<file path="src/rtl/ball_physics_pkg.sv">
// Shared definitions for the pong ball engine: FSM states, default geometry,
// and small arithmetic helpers.
package ball_physics_pkg;

   typedef enum logic [1:0] {
      SERVE_WAIT = 2'd0,
      PLAY       = 2'd1,
      MISS       = 2'd2
   } ball_state_t;

   localparam int DEF_POSITION_REG_MAX   = 11;
   localparam int DEF_GRAPHICS_WIDTH     = 1280;
   localparam int DEF_GRAPHICS_HEIGHT    = 800;
   localparam int DEF_BORDER_WIDTH       = 50;
   localparam int DEF_BALL_RADIUS        = 10;
   localparam int DEF_BALL_START_X       = 640;
   localparam int DEF_BALL_START_Y       = 400;
   localparam int DEF_BALL_SPEED_X       = 4;
   localparam int DEF_BALL_SPEED_Y       = 3;
   localparam int DEF_PADDLE_WIDTH       = 20;
   localparam int DEF_PADDLE_LENGTH      = 200;
   localparam int DEF_SERVE_DELAY_FRAMES = 60;

   // Rally hit counter increment that sticks at full scale.
   function automatic logic [7:0] sat_inc8(input logic [7:0] value);
      return (value == 8'hFF) ? value : value + 8'd1;
   endfunction

endpackage

</file>
<file path="src/rtl/ball_physics_vsync_tick.sv">
// Frame tick generator: one-cycle pulse on each rising edge of vertical sync.
module vsync_tick (
   input  logic pixel_clock,
   input  logic reset,
   input  logic vga_vertical_sync,
   output logic tick
);

   logic last_vsync;

   // Remember last vsync level; reset to high so a vsync already high at
   // reset release is not mistaken for a new frame.
   always_ff @(posedge pixel_clock or posedge reset) begin
      if (reset) last_vsync <= 1'b1;
      else       last_vsync <= vga_vertical_sync;
   end

   assign tick = vga_vertical_sync & ~last_vsync;

endmodule

</file>
<file path="src/rtl/ball_physics.sv">
// Per-frame ball motion engine: serve delay, wall/paddle bounces, miss
// detection and rally hit counting, advanced once per vsync rising edge.
module ball_physics
   import ball_physics_pkg::*;
#(
   parameter int POSITION_REG_MAX   = DEF_POSITION_REG_MAX,
   parameter int GRAPHICS_WIDTH     = DEF_GRAPHICS_WIDTH,
   parameter int GRAPHICS_HEIGHT    = DEF_GRAPHICS_HEIGHT,
   parameter int BORDER_WIDTH       = DEF_BORDER_WIDTH,
   parameter int BALL_RADIUS        = DEF_BALL_RADIUS,
   parameter int BALL_START_X       = DEF_BALL_START_X,
   parameter int BALL_START_Y       = DEF_BALL_START_Y,
   parameter int BALL_SPEED_X       = DEF_BALL_SPEED_X,
   parameter int BALL_SPEED_Y       = DEF_BALL_SPEED_Y,
   parameter int PADDLE_WIDTH       = DEF_PADDLE_WIDTH,
   parameter int PADDLE_LENGTH      = DEF_PADDLE_LENGTH,
   parameter int SERVE_DELAY_FRAMES = DEF_SERVE_DELAY_FRAMES
) (
   input  logic                      pixel_clock,
   input  logic                      reset,
   input  logic                      vga_vertical_sync,
   input  logic [POSITION_REG_MAX:0] paddle_x,
   input  logic [POSITION_REG_MAX:0] paddle_y,
   output logic [POSITION_REG_MAX:0] ball_x,
   output logic [POSITION_REG_MAX:0] ball_y,
   output logic                      in_play,
   output logic                      hit_pulse,
   output logic                      miss_pulse,
   output logic [7:0]                hit_count
);

   localparam int P     = POSITION_REG_MAX + 1;
   // Two extra bits: signed, plus headroom for paddle_x+PADDLE_WIDTH at full scale.
   localparam int CW    = POSITION_REG_MAX + 3;
   localparam int CNT_W = (SERVE_DELAY_FRAMES > 1) ? $clog2(SERVE_DELAY_FRAMES) : 1;

   localparam int XMIN = BORDER_WIDTH + BALL_RADIUS;
   localparam int XMAX = GRAPHICS_WIDTH - BORDER_WIDTH - BALL_RADIUS;
   localparam int YMIN = BORDER_WIDTH + BALL_RADIUS;
   localparam int YMAX = GRAPHICS_HEIGHT - BORDER_WIDTH - BALL_RADIUS;

   typedef logic signed [CW-1:0] coord_t;
   typedef logic [P-1:0]         pos_t;

   localparam coord_t XMIN_C = coord_t'(XMIN);
   localparam coord_t XMAX_C = coord_t'(XMAX);
   localparam coord_t YMIN_C = coord_t'(YMIN);
   localparam coord_t YMAX_C = coord_t'(YMAX);
   localparam coord_t R_C    = coord_t'(BALL_RADIUS);
   localparam coord_t SPX_C  = coord_t'(BALL_SPEED_X);
   localparam coord_t SPY_C  = coord_t'(BALL_SPEED_Y);
   localparam coord_t PW_C   = coord_t'(PADDLE_WIDTH);
   localparam coord_t PL_C   = coord_t'(PADDLE_LENGTH);
   localparam pos_t   START_X = pos_t'(BALL_START_X);
   localparam pos_t   START_Y = pos_t'(BALL_START_Y);
   localparam logic [CNT_W-1:0] SERVE_LAST = CNT_W'(SERVE_DELAY_FRAMES - 1);

   ball_state_t      state;
   logic [CNT_W-1:0] serve_count;
   logic             dx_neg;
   logic             dy_neg;
   logic             tick;

   coord_t cur_x, cur_y, nx, ny, pad_x, pad_y, face;
   pos_t   x_next, y_next;
   logic   dx_neg_next, dy_neg_next;
   logic   paddle_hit, wall_miss;

   vsync_tick u_vsync_tick (
      .pixel_clock       (pixel_clock),
      .reset             (reset),
      .vga_vertical_sync (vga_vertical_sync),
      .tick              (tick)
   );

   // Candidate motion for the next PLAY tick; both axes resolve independently.
   always_comb begin
      cur_x = coord_t'(ball_x);
      cur_y = coord_t'(ball_y);
      pad_x = coord_t'(paddle_x);
      pad_y = coord_t'(paddle_y);
      nx    = cur_x + (dx_neg ? -SPX_C : SPX_C);
      ny    = cur_y + (dy_neg ? -SPY_C : SPY_C);
      face  = pad_x + PW_C;

      paddle_hit = dx_neg && (cur_x - R_C > face) && (nx - R_C <= face) &&
                   (pad_y <= cur_y) && (cur_y <= pad_y + PL_C);
      wall_miss  = !paddle_hit && (nx <= XMIN_C);

      y_next      = pos_t'(ny);
      dy_neg_next = dy_neg;
      if (ny <= YMIN_C) begin
         y_next      = pos_t'(YMIN_C);
         dy_neg_next = 1'b0;
      end else if (ny >= YMAX_C) begin
         y_next      = pos_t'(YMAX_C);
         dy_neg_next = 1'b1;
      end

      x_next      = pos_t'(nx);
      dx_neg_next = dx_neg;
      if (paddle_hit) begin
         x_next      = pos_t'(face + R_C);
         dx_neg_next = 1'b0;
      end else if (wall_miss) begin
         x_next      = ball_x;
      end else if (nx >= XMAX_C) begin
         x_next      = pos_t'(XMAX_C);
         dx_neg_next = 1'b1;
      end
   end

   // Serve / play / miss sequencing with registered ball state and pulses.
   always_ff @(posedge pixel_clock or posedge reset) begin
      if (reset) begin
         state       <= SERVE_WAIT;
         serve_count <= '0;
         ball_x      <= START_X;
         ball_y      <= START_Y;
         dx_neg      <= 1'b1;
         dy_neg      <= 1'b0;
         in_play     <= 1'b0;
         hit_pulse   <= 1'b0;
         miss_pulse  <= 1'b0;
         hit_count   <= '0;
      end else begin
         hit_pulse  <= 1'b0;
         miss_pulse <= 1'b0;
         case (state)
            SERVE_WAIT: begin
               if (tick) begin
                  if (serve_count == SERVE_LAST) begin
                     state       <= PLAY;
                     serve_count <= '0;
                     in_play     <= 1'b1;
                  end else begin
                     serve_count <= serve_count + 1'b1;
                  end
               end
            end
            PLAY: begin
               if (tick) begin
                  ball_y <= y_next;
                  dy_neg <= dy_neg_next;
                  ball_x <= x_next;
                  dx_neg <= dx_neg_next;
                  if (paddle_hit) begin
                     hit_pulse <= 1'b1;
                     hit_count <= sat_inc8(hit_count);
                  end else if (wall_miss) begin
                     state   <= MISS;
                     in_play <= 1'b0;
                  end
               end
            end
            MISS: begin
               miss_pulse <= 1'b1;
               hit_count  <= '0;
               ball_x     <= START_X;
               ball_y     <= START_Y;
               dx_neg     <= 1'b1;
               state      <= SERVE_WAIT;
            end
            default: state <= SERVE_WAIT;
         endcase
      end
   end

endmodule
</file>
<file path="config.mk">
export PLATFORM = ihp-sg13g2
export DESIGN_NAME = ball_physics
export DESIGN_NICKNAME = d
export VERILOG_FILES = /design/src/rtl/ball_physics_pkg.sv /design/src/rtl/ball_physics_vsync_tick.sv /design/src/rtl/ball_physics.sv
export SDC_FILE = /design/constraint.sdc
export NUM_CORES = 1
export LEC_CHECK = 0
export ABC_AREA = 1
export ABC_CLOCK_PERIOD_IN_PS = 2200
export BUFFER_PORTS_ARGS = -buffer_cell sg13g2_buf_2
export CORE_MARGIN = 22
export CORE_UTILIZATION = 45
export DETAILED_ROUTE_END_ITERATION = 8
export GPL_ROUTABILITY_DRIVEN = 0
export GPL_TIMING_DRIVEN = 1
export HOLD_SLACK_MARGIN = 0.15
export PLACE_DENSITY = 0.74
export SLEW_MARGIN = 20
export SYNTH_ARGS = -nofsm -noshare
export SYNTH_HDL_FRONTEND = slang
export SYNTH_SLANG_ARGS = --single-unit
</file>
<file path="constraint.sdc">
create_clock -name pixel_clock -period 2.2 [get_ports pixel_clock]
set_input_delay 0.44 -clock pixel_clock [delete_from_list [all_inputs] [get_ports pixel_clock]]
set_output_delay 0.44 -clock pixel_clock [all_outputs]
set_load 0.01 [all_outputs]
</file>
<file path="ihp-sg13g2_excerpts/config.mk">
# Some lines of ihp-sg13g2/config.mk
# The design's config.mk overrides what is set with ?=.
export DONT_USE_CELLS += \
sg13g2_lgcp_1 \
sg13g2_sighold \
sg13g2_slgcp_1 \
sg13g2_dfrbp_2
export MIN_ROUTING_LAYER    ?= Metal2
export MAX_ROUTING_LAYER    ?= Metal5
</file>
<file path="ihp-sg13g2_excerpts/tech.lef">
# Some lines of ihp-sg13g2/lef/sg13g2_tech.lef
LAYER Metal1
  TYPE ROUTING ;
  DIRECTION HORIZONTAL ;
  PITCH 0.42 ;
  WIDTH 0.16 ;
END Metal1
LAYER Metal2
  TYPE ROUTING ;
  DIRECTION VERTICAL ;
  PITCH 0.48 ;
  WIDTH 0.20 ;
END Metal2
LAYER Metal3
  TYPE ROUTING ;
  DIRECTION HORIZONTAL ;
  PITCH 0.42 ;
  WIDTH 0.20 ;
END Metal3
LAYER Metal4
  TYPE ROUTING ;
  DIRECTION VERTICAL ;
  PITCH 0.48 ;
  WIDTH 0.20 ;
END Metal4
LAYER Metal5
  TYPE ROUTING ;
  DIRECTION HORIZONTAL ;
  PITCH 0.42 ;
  WIDTH 0.20 ;
END Metal5
# Some lines of ihp-sg13g2/lef/sg13g2_stdcell.lef
SITE CoreSite
  CLASS CORE ;
  SIZE 0.48 BY 3.78 ;
END CoreSite
</file>
<file path="ihp-sg13g2_excerpts/setRC.tcl">
# Some lines of ihp-sg13g2/setRC.tcl
# Resistance in kohm and capacitance in pF, per um of wire. Final timing uses extracted values instead.
set_layer_rc -layer Metal2 -resistance 2.53519E-03 -capacitance 1.69121E-04
set_layer_rc -layer Metal3 -resistance 1.54329E-03 -capacitance 1.82832E-04
set_layer_rc -layer Metal4 -resistance 6.31424E-04 -capacitance 1.66454E-04
set_layer_rc -layer Metal5 -resistance 6.84051E-04 -capacitance 8.57431E-05
set_wire_rc -signal -resistance 2.07259E-03 -capacitance 1.73072E-04
set_wire_rc -clock -resistance 2.48603E-03 -capacitance 1.44812E-04
</file>
<file path="ihp-sg13g2_excerpts/cells.lib">
/* Excerpt of the cell library that the flow read, with its values unchanged. Cells: for some kinds
   of gate, the type with the most total area after synthesis (run 1). Some cells of the worst setup
   path after layout (run 1) are included. Some of that path's arcs have their delay table, with
   only the index points near the path's slews and loads. The other tables are samples, cut to their
   first index points. Other cells, attributes and tables are omitted. */
/* ihp-sg13g2/lib/sg13g2_stdcell_typ_1p20V_25C.lib */
library (sg13g2_stdcell_typ_1p20V_25C) {
  delay_model : table_lookup;
  capacitive_load_unit (1,pf);
  leakage_power_unit : "1pW";
  time_unit : "1ns";
  voltage_unit : "1V";
  input_threshold_pct_fall : 50;
  input_threshold_pct_rise : 50;
  nom_temperature : 25;
  nom_voltage : 1.2;
  output_threshold_pct_fall : 50;
  output_threshold_pct_rise : 50;
  slew_lower_threshold_pct_fall : 20;
  slew_lower_threshold_pct_rise : 20;
  slew_upper_threshold_pct_fall : 80;
  slew_upper_threshold_pct_rise : 80;
  operating_conditions (sg13g2_stdcell_typ_1p20V_25C) {
    process : 1;
    temperature : 25;
    voltage : 1.2;
  }
  lu_table_template (TIMING_DELAY_7x7ds1) {
    variable_1 : input_net_transition;
    variable_2 : total_output_net_capacitance;
  }
  power_lut_template (passive_POWER_7x1ds1) {
    variable_1 : input_transition_time;
  }
  cell (sg13g2_buf_8) {
    area : 23.5872;
    pin (X) {
      direction : "output";
      function : "A";
      max_capacitance : 2.4;
      timing () {
        related_pin : "A";
        timing_sense : positive_unate;
        timing_type : combinational;
        cell_fall (TIMING_DELAY_7x7ds1) {
          index_1 ("0.0966, 0.174");
          index_2 ("0.001, 0.1872, 0.312");
          values ( \
            "0.100198, 0.166951, 0.202729", \
            "0.124937, 0.193854, 0.229647" \
          );
        }
      }
    }
    pin (A) {
      direction : "input";
      capacitance : 0.00856578;
    }
  }
  cell (sg13g2_dfrbpq_1) {
    area : 48.9888;
    cell_leakage_power : 510.516;
    pin (Q) {
      direction : "output";
      function : "IQ";
      max_capacitance : 0.3;
    }
    pin (CLK) {
      direction : "input";
      capacitance : 0.00276968;
      internal_power () {
        rise_power (passive_POWER_7x1ds1) {
          index_1 ("0.0186, 0.0966, 0.174");
          values ( \
            "0.0110468, 0.0106605, 0.0106869" \
          );
        }
      }
    }
    pin (D) {
      direction : "input";
      capacitance : 0.00141962;
    }
    pin (RESET_B) {
      direction : "input";
      capacitance : 0.00508666;
    }
    ff (IQ,IQN) {
      clear : "RESET_B'";
      clocked_on : "CLK";
      next_state : "D";
    }
  }
  cell (sg13g2_dfrbpq_2) {
    area : 50.8032;
    pin (Q) {
      direction : "output";
      function : "IQ";
      max_capacitance : 0.6;
      timing () {
        related_pin : "CLK";
        timing_sense : non_unate;
        timing_type : rising_edge;
        cell_rise (TIMING_DELAY_7x7ds1) {
          index_1 ("0.0186, 0.0966");
          index_2 ("0.001, 0.0468");
          values ( \
            "0.167479, 0.239245", \
            "0.205028, 0.276785" \
          );
        }
      }
    }
    pin (CLK) {
      direction : "input";
      capacitance : 0.00277906;
    }
    pin (D) {
      direction : "input";
      capacitance : 0.00142328;
    }
    pin (RESET_B) {
      direction : "input";
      capacitance : 0.00513072;
    }
    ff (IQ,IQN) {
      clear : "RESET_B'";
      clocked_on : "CLK";
      next_state : "D";
    }
  }
  cell (sg13g2_inv_1) {
    area : 5.4432;
    pin (Y) {
      direction : "output";
      function : "!(A)";
      max_capacitance : 0.3;
      timing () {
        related_pin : "A";
        timing_sense : negative_unate;
        timing_type : combinational;
        cell_fall (TIMING_DELAY_7x7ds1) {
          index_1 ("0.0186, 0.0966, 0.174");
          index_2 ("0.001, 0.0234");
          values ( \
            "0.0198838, 0.0721482", \
            "0.0396842, 0.11785", \
            "0.0504068, 0.151895" \
          );
        }
      }
    }
    pin (A) {
      direction : "input";
      capacitance : 0.00286745;
    }
  }
  cell (sg13g2_nand2_1) {
    area : 7.2576;
    cell_leakage_power : 81.2456;
    pin (Y) {
      direction : "output";
      function : "!(A*B)";
      max_capacitance : 0.3;
    }
    pin (A) {
      direction : "input";
      capacitance : 0.00288593;
    }
    pin (B) {
      direction : "input";
      capacitance : 0.00297812;
    }
  }
  cell (sg13g2_nand2_2) {
    area : 10.8864;
    pin (Y) {
      direction : "output";
      function : "!(A*B)";
      max_capacitance : 0.6;
      timing () {
        related_pin : "A";
        timing_sense : negative_unate;
        timing_type : combinational;
        cell_fall (TIMING_DELAY_7x7ds1) {
          index_1 ("0.0186, 0.0966, 0.174");
          index_2 ("0.001, 0.0468, 0.078");
          values ( \
            "0.027759, 0.128487, 0.194985", \
            "0.0486642, 0.169885, 0.237191", \
            "0.0604594, 0.205843, 0.277278" \
          );
        }
      }
    }
    pin (A) {
      direction : "input";
      capacitance : 0.00559162;
    }
    pin (B) {
      direction : "input";
      capacitance : 0.00571313;
    }
  }
  cell (sg13g2_nor2_1) {
    area : 7.2576;
    cell_leakage_power : 82.9235;
    pin (Y) {
      direction : "output";
      function : "!(A+B)";
      max_capacitance : 0.3;
      timing () {
        related_pin : "A";
        timing_sense : negative_unate;
        timing_type : combinational;
        cell_rise (TIMING_DELAY_7x7ds1) {
          index_1 ("0.0186, 0.0966");
          index_2 ("0.001, 0.0234");
          values ( \
            "0.0419479, 0.172917", \
            "0.0656106, 0.20404" \
          );
        }
      }
    }
    pin (A) {
      direction : "input";
      capacitance : 0.00304068;
    }
    pin (B) {
      direction : "input";
      capacitance : 0.00291906;
    }
  }
  cell (sg13g2_o21ai_1) {
    area : 9.072;
    pin (Y) {
      direction : "output";
      function : "!((A1+A2)*B1)";
      max_capacitance : 0.3;
      timing () {
        related_pin : "A2";
        timing_sense : negative_unate;
        timing_type : combinational;
        cell_rise (TIMING_DELAY_7x7ds1) {
          index_1 ("0.0186, 0.0966, 0.174");
          index_2 ("0.001, 0.0234");
          values ( \
            "0.0584838, 0.216364", \
            "0.0878974, 0.251992", \
            "0.108542, 0.286795" \
          );
        }
      }
    }
    pin (A1) {
      direction : "input";
      capacitance : 0.00337155;
    }
    pin (A2) {
      direction : "input";
      capacitance : 0.0033406;
    }
    pin (B1) {
      direction : "input";
      capacitance : 0.00320963;
    }
  }
  cell (sg13g2_xnor2_1) {
    area : 14.5152;
    cell_leakage_power : 194.767;
    pin (Y) {
      direction : "output";
      function : "!(A^B)";
      max_capacitance : 0.3;
    }
    pin (A) {
      direction : "input";
      capacitance : 0.00562179;
    }
    pin (B) {
      direction : "input";
      capacitance : 0.00508831;
    }
  }
}
</file>
The excerpt's cells in the synthesized netlist (run 1) --
Cells by type:
- dfrbpq_1 | count 44, area 2155.5 um^2
- nand2_1 | count 146, area 1059.6 um^2
- nor2_1 | count 96, area 696.7 um^2
- xnor2_1 | count 43, area 624.2 um^2
- inv_1 | count 111, area 604.2 um^2
- o21ai_1 | count 44, area 399.2 um^2
- nand2_2 | count 19, area 206.8 um^2
- buf_8 | count 2, area 47.2 um^2
- types not in the excerpt (22) | count 197, area 1937.4 um^2
- all cells | count 702, area 7730.7 um^2

Worst setup path after layout (run 1), arc by arc --
Loads are pin plus wire capacitance. Wire resistance can move a delay away from a plain table lookup.
Start of the path: path kind reg2reg, launch clock arrival 0.2255 ns
Arc by arc:
- dfrbpq_2 | arc CLK to Q, transitions rise to rise, wire delay to the input 0.0000 ns, input transition 0.0466 ns, fanout 5, output load 0.0286 pF, arc delay 0.2239 ns
- buf_4 | arc A to X, transitions rise to rise, wire delay to the input 0.0002 ns, input transition 0.0692 ns, fanout 6, output load 0.0393 pF, arc delay 0.1293 ns
- xor2_1 | arc A to X, transitions rise to fall, wire delay to the input 0.0004 ns, input transition 0.0553 ns, fanout 2, output load 0.0083 pF, arc delay 0.0901 ns
- nor2_1 | arc B to Y, transitions fall to rise, wire delay to the input 0.0001 ns, input transition 0.0807 ns, fanout 1, output load 0.0050 pF, arc delay 0.0793 ns
- nand2_1 | arc B to Y, transitions rise to fall, wire delay to the input 0.0000 ns, input transition 0.0687 ns, fanout 1, output load 0.0089 pF, arc delay 0.0864 ns
- nand2_2 | arc A to Y, transitions fall to rise, wire delay to the input 0.0001 ns, input transition 0.0779 ns, fanout 2, output load 0.0102 pF, arc delay 0.0516 ns
- nand3_1 | arc A to Y, transitions rise to fall, wire delay to the input 0.0001 ns, input transition 0.0407 ns, fanout 1, output load 0.0077 pF, arc delay 0.0927 ns
- nand2_2 | arc A to Y, transitions fall to rise, wire delay to the input 0.0001 ns, input transition 0.0882 ns, fanout 2, output load 0.0164 pF, arc delay 0.0662 ns
- xnor2_1 | arc A to Y, transitions rise to rise, wire delay to the input 0.0003 ns, input transition 0.0535 ns, fanout 3, output load 0.0130 pF, arc delay 0.1386 ns
- inv_1 | arc A to Y, transitions rise to fall, wire delay to the input 0.0000 ns, input transition 0.1338 ns, fanout 2, output load 0.0114 pF, arc delay 0.0864 ns
- nor2_2 | arc A to Y, transitions fall to rise, wire delay to the input 0.0001 ns, input transition 0.0626 ns, fanout 1, output load 0.0081 pF, arc delay 0.0751 ns
- nand2_2 | arc B to Y, transitions rise to fall, wire delay to the input 0.0001 ns, input transition 0.0580 ns, fanout 3, output load 0.0161 pF, arc delay 0.0806 ns
- buf_1 | arc A to X, transitions fall to fall, wire delay to the input 0.0001 ns, input transition 0.0714 ns, fanout 1, output load 0.0078 pF, arc delay 0.0919 ns
- nor2_1 | arc A to Y, transitions fall to rise, wire delay to the input 0.0001 ns, input transition 0.0344 ns, fanout 1, output load 0.0038 pF, arc delay 0.0633 ns
- nand2_1 | arc B to Y, transitions rise to fall, wire delay to the input 0.0000 ns, input transition 0.0602 ns, fanout 1, output load 0.0071 pF, arc delay 0.0751 ns
- nand2_2 | arc B to Y, transitions fall to rise, wire delay to the input 0.0001 ns, input transition 0.0538 ns, fanout 2, output load 0.0112 pF, arc delay 0.0520 ns
- nor2_1 | arc B to Y, transitions rise to fall, wire delay to the input 0.0001 ns, input transition 0.0410 ns, fanout 1, output load 0.0067 pF, arc delay 0.0430 ns
- nor2_2 | arc A to Y, transitions fall to rise, wire delay to the input 0.0001 ns, input transition 0.0373 ns, fanout 1, output load 0.0069 pF, arc delay 0.0630 ns
- nand2_2 | arc B to Y, transitions rise to fall, wire delay to the input 0.0000 ns, input transition 0.0516 ns, fanout 3, output load 0.0216 pF, arc delay 0.0906 ns
- nand3_1 | arc A to Y, transitions fall to rise, wire delay to the input 0.0007 ns, input transition 0.0757 ns, fanout 3, output load 0.0192 pF, arc delay 0.1059 ns
- nand2_2 | arc A to Y, transitions rise to fall, wire delay to the input 0.0003 ns, input transition 0.0985 ns, fanout 2, output load 0.0096 pF, arc delay 0.0718 ns
- nand2_2 | arc A to Y, transitions fall to rise, wire delay to the input 0.0000 ns, input transition 0.0524 ns, fanout 3, output load 0.0197 pF, arc delay 0.0596 ns
- nand2_2 | arc A to Y, transitions rise to fall, wire delay to the input 0.0002 ns, input transition 0.0572 ns, fanout 4, output load 0.0385 pF, arc delay 0.1287 ns
- buf_8 | arc A to X, transitions fall to fall, wire delay to the input 0.0003 ns, input transition 0.1275 ns, fanout 5, output load 0.0269 pF, arc delay 0.1194 ns
- o21ai_1 | arc A2 to Y, transitions fall to rise, wire delay to the input 0.0003 ns, input transition 0.0291 ns, fanout 1, output load 0.0039 pF, arc delay 0.0833 ns
End of the path: arrival time 2.4773 ns, required time 2.2927 ns, path slack -0.1846 ns

==> flow_summary.yaml, run 1 <==
sta:
  skew_ns: 0.00557
  setup_slack_ns: -0.185
  final.period_utilization: 1.08
  finalCriticalPeriod_ns: 2.38
  fin_hold_ws_ns: 0.290
  rsz0062_at_grt: "true"
  fmax_mhz: 419
  tns_ns: -3.16
  relSlewSlack: 0.868
  finalHoldViolations: 0
  worstMarginPinSlew_ns: 0.331
  setup_viol: 22
  drv_fanout: 0
  drv_slew: 0
clock_network:
  clk_pin_slew_ns: 0.05
  cts_num_sinks: 44
  h-tree-depth: 3
  cts_buffers: 9
  hold_buffers: 0
  root_buffer: "buf_4"
  clockBufferDepth: 2
  insertion_delay_ns: 0.23
  cts_tree: "done"
global_route:
  track_usage: 0.0777
  grt_first_pass_wirelength_mm: 28.7
  grt_start_max_net_pins: 9
  grt_pass1_vias: 4802
  overflow: 0
  antenna_found_initial: 0
route:
  post_drt_wl_per_cell_um: 19.4
  drc_errors: 0
  via_count: 5047
  postRouteAntennaNets: 0
  finalWirelength_mm: 18.1
  metal3WireLength_mm: 7.54
  drt_iter0_markers: 219
  vias_per_cell: 5.41
  top_layer_used: "Metal5"
  wl_metal4_um: 701
  first_pass_iters: 4
  metal2Wirelength_mm: 9.83
worst_hold_path:
  holdPathEnd: "serve_count[1]"
  hold_path.class: "reg -> reg"
  whs_path_depth: 2
  worstHoldStart: "serve_count[1]"
critical_path:
  required_ns: 2.29
  cp.arrival_ns: 2.48
  timing.critical_path.depth: 24
  cp_max_fo: 6
  startpoint_type: "register"
  r2r-end: "ball_x[3]"
  ff2ff_setup_slack_ns: -0.18
  crit_path_cell_trace: "buf_4 > xor2_1 > nor2_1 > nand2_1 > nand2_2 > nand3_1 > nand2_2 > xnor2_1 > inv_1 > nor2_2 > nand2_2 > buf_1 > nor2_1 > nand2_1 > nand2_2 > nor2_1 > nor2_2 > nand2_2 > nand3_1 > nand2_2 > nand2_2 > nand2_2 > buf_8 > o21ai_1"
  end_kind: "register"
  r2r_cells: 24
  criticalPathCategory: "reg -> reg"
  critPathBufInv: 4
  crit_top_cell: "nand2_2"
  cpPeakStageDelay_ns: 0.22
  cp_top_family: "simple AND/OR/NAND/NOR gates"
  r2r_start: "dx_neg"
  crit_slowest_cell: "dfrbpq_2"
synthesis:
  synthTopCellsByArea: "dfrbpq_1 (28%), nand2_1 (14%), nor2_1 (9.0%)"
  yosysTopAreaCell: "dfrbpq_1"
  syn_avg_cell_area_um2: 11.0
  seq_area_frac_synth: 0.279
  yosysUniqueCellTypes: 30
  synth_area_um2: 7730
  yosys_warnings: 1
  synth_top_area_share: 0.279
  ys_ff_latch: 44
  netlist_instances: 702
cells_and_area:
  fin_nets: 958
  seq_area_um2: 2160
  antennaDiodeCount: 0
  drive_gt1_frac: 0.189
  nFillCells: 994
  multi_input_area_um2: 5000
  fin_util: 0.589
  syn2layout_area_growth_pct: 27.9
die:
  taps: 0
  io_pins: 62
  initial_core_util: 0.461
  coreArea_um2: 16800
  die_area_um2: 30700
  rows: 34
  dieHeight_um: 175
  die_w_um: 175
run_status:
  status: "complete, but fails checks"
  violations: "negative setup slack"
flow_run:
  drv_cap: 0
placement:
  port_buffers: 59
  hpwl_mm: 14.9
  place_ws_ns: -0.332
state kept, by name, summed over array words and instances, names as in the netlist:
signal / flops
ball_x: 12
ball_y: 10
dx_neg: 1
dy_neg: 1
hit_count: 8
hit_pulse: 1
in_play: 1
miss_pulse: 1
serve_count: 6
state: 2
u_vsync_tick.last_vsync: 1
cell families after synthesis:
family | count (synthesis) | share of synthesized area
AOI/OAI and AO/OA | 101 | 0.123
xor gates and xnor gates | 57 | 0.107
buffers and inverters | 128 | 0.0988
DFF | 44 | 0.279
other | 1 | 0.000939
and+or+nand+nor | 371 | 0.392
tightest hold or removal path, stage by stage, from the launching register on:
cell      delay [ns]
dfrbpq_1        0.18
a21oi_1         0.04
a21oi_1         0.03
placed cells by master, fill, tap and decap left out, types with 10 or more instances in the layout:
cell and n:
inv_1 111, dfrbpq_1 39, nand2_2 40, buf_2 71
nor2_2 21, nor2b_1 11, a22oi_1 11, o21ai_1 44
nand3_1 36, buf_4 11, nand4_1 10, nand2b_1 14
nor3_1 12, buf_1 154, xor2_1 14, a21oi_1 33
a21oi_2 11, nand2_1 125, xnor2_1 43, nor2_1 82
layer usage:
layer,GRT usage,up-vias
Metal3,0.117,143
Metal2,0.203,2206
Metal4,0.000592,2
Metal5,0,-
Metal1,-,2696
synth_stat cells:
cell	number
or4_1	1
nand4_1	10
and3_1	1
a21oi_2	1
nor2b_1	13
tielo	1
nor2_1	96
o21ai_1	44
xnor2_1	43
nand2b_1	15
nand2_1	146
inv_1	111
a21oi_1	43
nor3_1	12
inv_2	1
a21o_1	2
buf_8	2
buf_2	2
buf_1	12
xor2_1	14
nor2b_2	1
nor3_2	2
nand2_2	19
a22oi_1	11
dfrbpq_1	44
or2_1	1
nor2_2	7
nand3_1	36
and2_1	6
nor4_1	5
final cells by class:
class,instances,share of cell area
inverter,112,0.0630
sequential,44,0.219
tie,2,0.00147
multi-input combinational,529,0.506
clock inverter,4,0.00220
timing repair buffer,233,0.195
clock buffer,9,0.0132
stage by stage:
step,cells,instance area (um^2)
2_1_floorplan,703,7800
3_3_place_gp,894,9260
3_5_place_dp,894,9260
4_1_cts,917,9610
5_1_grt,933,9880
6_report,933,9880
worst max-delay path by stage:
stage | startpoint | endpoint | slack, ns
finish | dx_neg | ball_x[3] | -0.18
global route | dx_neg | hit_count[4] | -0.40
CTS | dx_neg | hit_count[4] | -0.12
detailed placement | dx_neg | ball_x[5] | -0.33
global placement | paddle_y[9] | ball_x[5] | -0.27
floorplan | paddle_x[2] | ball_x[9] | -0.07
repair_timing:
action / in CTS / in global routing
endpoints found under the setup margin: 32 / 35
setup buffers: 13 / 18
gates resized for setup: 30 / 36
pin swaps: 21 / 37
Power of run 1 is not shown: default switching activity piles up to over one toggle a cycle in this logic, so the estimate is an artifact.
==> run 2, diff against run 1 <==
--- a/config.mk
+++ b/config.mk
@@ -15,6 +15,7 @@
 export GPL_TIMING_DRIVEN = 1
 export HOLD_SLACK_MARGIN = 0.15
 export PLACE_DENSITY = 0.74
+export RECOVER_POWER = 50
 export SLEW_MARGIN = 20
 export SYNTH_ARGS = -nofsm -noshare
 export SYNTH_HDL_FRONTEND = slang
==> run 2 against run 1 <==
Net effect: highest routed layer unchanged; wire length barely moved; via count hardly changed; die area did not move; the flow still finishes with violations (negative setup slack); clock skew grew 0.00058 ns; sequential share of layout area barely moved; critical path depth unchanged; cell area fell by 0.22%; final cell count unchanged.
==> flow_summary.yaml, run 2 (synthesis results as in run 1) <==
clock_network:
  h-tree-depth: 3
  root_buffer: "buf_4"
  clockBufferDepth: 2
  cts_buffers: 9
  insertion_delay_ns: 0.23
  cts_num_sinks: 44
  clk_pin_slew_ns: 0.05
  cts_tree: "done"
sta:
  finalCriticalPeriod_ns: 2.39
  drv_slew: 0
  worstMarginPinSlew_ns: 0.318
  setup_slack_ns: -0.189
  skew_ns: 0.00615
  relSlewSlack: 0.873
  final.period_utilization: 1.09
  rsz0062_at_grt: "true"
  drv_fanout: 0
  setup_viol: 22
  fmax_mhz: 419
  finalHoldViolations: 0
die:
  coreArea_um2: 16800
  dieHeight_um: 175
  io_pins: 62
  die_w_um: 175
  rows: 34
  die_area_um2: 30700
  initial_core_util: 0.461
  taps: 0
cells_and_area:
  stdcell_area_um2: 9860
  antennaDiodeCount: 0
  final_common_cell: "buf_1"
  reg_top3: "ball_x: 12 flops, ball_y: 10 flops, hit_count: 8 flops"
  fin_cells: 933
  nFillCells: 1001
  layout_common_cells: "buf_1 (164), nand2_1 (125), inv_1 (111), nor2_1 (82), buf_2 (61)"
  drive_gt1_frac: 0.176
  largest_register_ffs: 12
  regMostFlops: "ball_x"
  fin_nets: 958
  syn2layout_area_growth_pct: 27.6
placement:
  hpwl_mm: 14.9
  port_buffers: 59
  placedInstanceArea_um2: 9260
  dp_cells: 894
route:
  drc_errors: 0
  top_layer_used: "Metal5"
  via_count: 5044
  metal3WireLength_mm: 7.53
  wl_metal4_um: 690
  first_pass_iters: 4
  vias_per_cell: 5.41
  postRouteAntennaNets: 0
  metal2Wirelength_mm: 9.86
  finalWirelength_mm: 18.1
  drt_iter0_markers: 225
  post_drt_wl_per_cell_um: 19.4
critical_path:
  cp.arrival_ns: 2.48
  startpoint_type: "register"
  criticalPathCategory: "reg -> reg"
  required_ns: 2.29
  end_kind: "register"
  cp_max_fo: 6
worst_hold_path:
  hold_path.class: "reg -> reg"
run_status:
  status: "complete, but fails checks"
  violations: "negative setup slack"
flow_run:
  drv_cap: 0
global_route:
  overflow: 0
  grt_pass1_vias: 4802
  antenna_found_initial: 0
  track_usage: 0.0777
  grt_start_max_net_pins: 9
  grt_first_pass_wirelength_mm: 28.7
-- run 2: cell count changes in the layout (fill, tap and decap cells not counted) --
cell	previous run	this run
buf_2	71	61
dfrbpq_1	39	41
buf_1	154	164
dfrbpq_2	5	3
-- run 2: worst max-delay path, cell delays in order, from the launching register on --
cell and delay (ns):
dfrbpq_2 0.23, buf_4 0.13, xor2_1 0.09, nor2_1 0.08
nand2_1 0.09, nand2_2 0.05, nand3_1 0.09, nand2_2 0.07
xnor2_1 0.14, inv_1 0.09, nor2_2 0.08, nand2_2 0.08
buf_1 0.09, nor2_1 0.06, nand2_1 0.08, nand2_2 0.05
nor2_1 0.04, nor2_2 0.06, nand2_2 0.09, nand3_1 0.11
nand2_2 0.07, nand2_2 0.06, nand2_2 0.13, buf_8 0.12
o21ai_1 0.08
-- run 2: routing by layer --
metal,up-vias,track usage
Metal2,2203,0.203
Metal3,144,0.117
Metal4,2,0.000592
Metal5,-,0
Metal1,2695,-
-- run 2: timing repair --
item / 4_1_cts / 5_1_grt
hold buffers: 0 / 0
pin swaps: 21 / 37
endpoints found under the setup margin: 32 / 35
setup buffers: 13 / 18
gates cloned: 0 / 0
resized for setup: 30 / 36
-- run 2: path summary, 6_finish.rpt --
path                                start        endpoint  slack (ns)  depth (start not counted)
max                                dx_neg       ball_x[3]       -0.19                         24
min                        serve_count[1]  serve_count[1]        0.29                          2
max reg2reg                        dx_neg       ball_x[3]       -0.19                         24
min reg2reg                serve_count[1]  serve_count[1]        0.29                          2
max in group asynchronous           reset       ball_x[9]        1.09                          4
min in group asynchronous           reset    hit_count[1]        0.57                          2
-- run 2: through the flow --
stage          setup slack, ns   util  TNS [ns]  hold WS, ns
4_1_cts                 -0.117  0.573     -1.51        0.294
5_1_grt                 -0.403  0.588     -8.42        0.309
3_5_place_dp            -0.332  0.552     -6.48        0.281
6_report                -0.189  0.588     -3.26        0.290
3_3_place_gp            -0.272  0.552     -4.38        0.274
2_1_floorplan          -0.0681      -    -0.857        0.261
-- run 2: area by class of cell --
| cell class | count | area [um^2] | area share |
|---|---|---|---|
| clock inverter | 4 | 21.8 | 0.00221 |
| timing repair buffer | 233 | 1910 | 0.194 |
| inverter | 112 | 622 | 0.0631 |
| sequential | 44 | 2160 | 0.219 |
| multi-input combinational | 529 | 5000 | 0.507 |
| clock buffer | 9 | 131 | 0.0132 |
| tie | 2 | 14.5 | 0.00147 |
Power of run 2 is left out for the same reason.
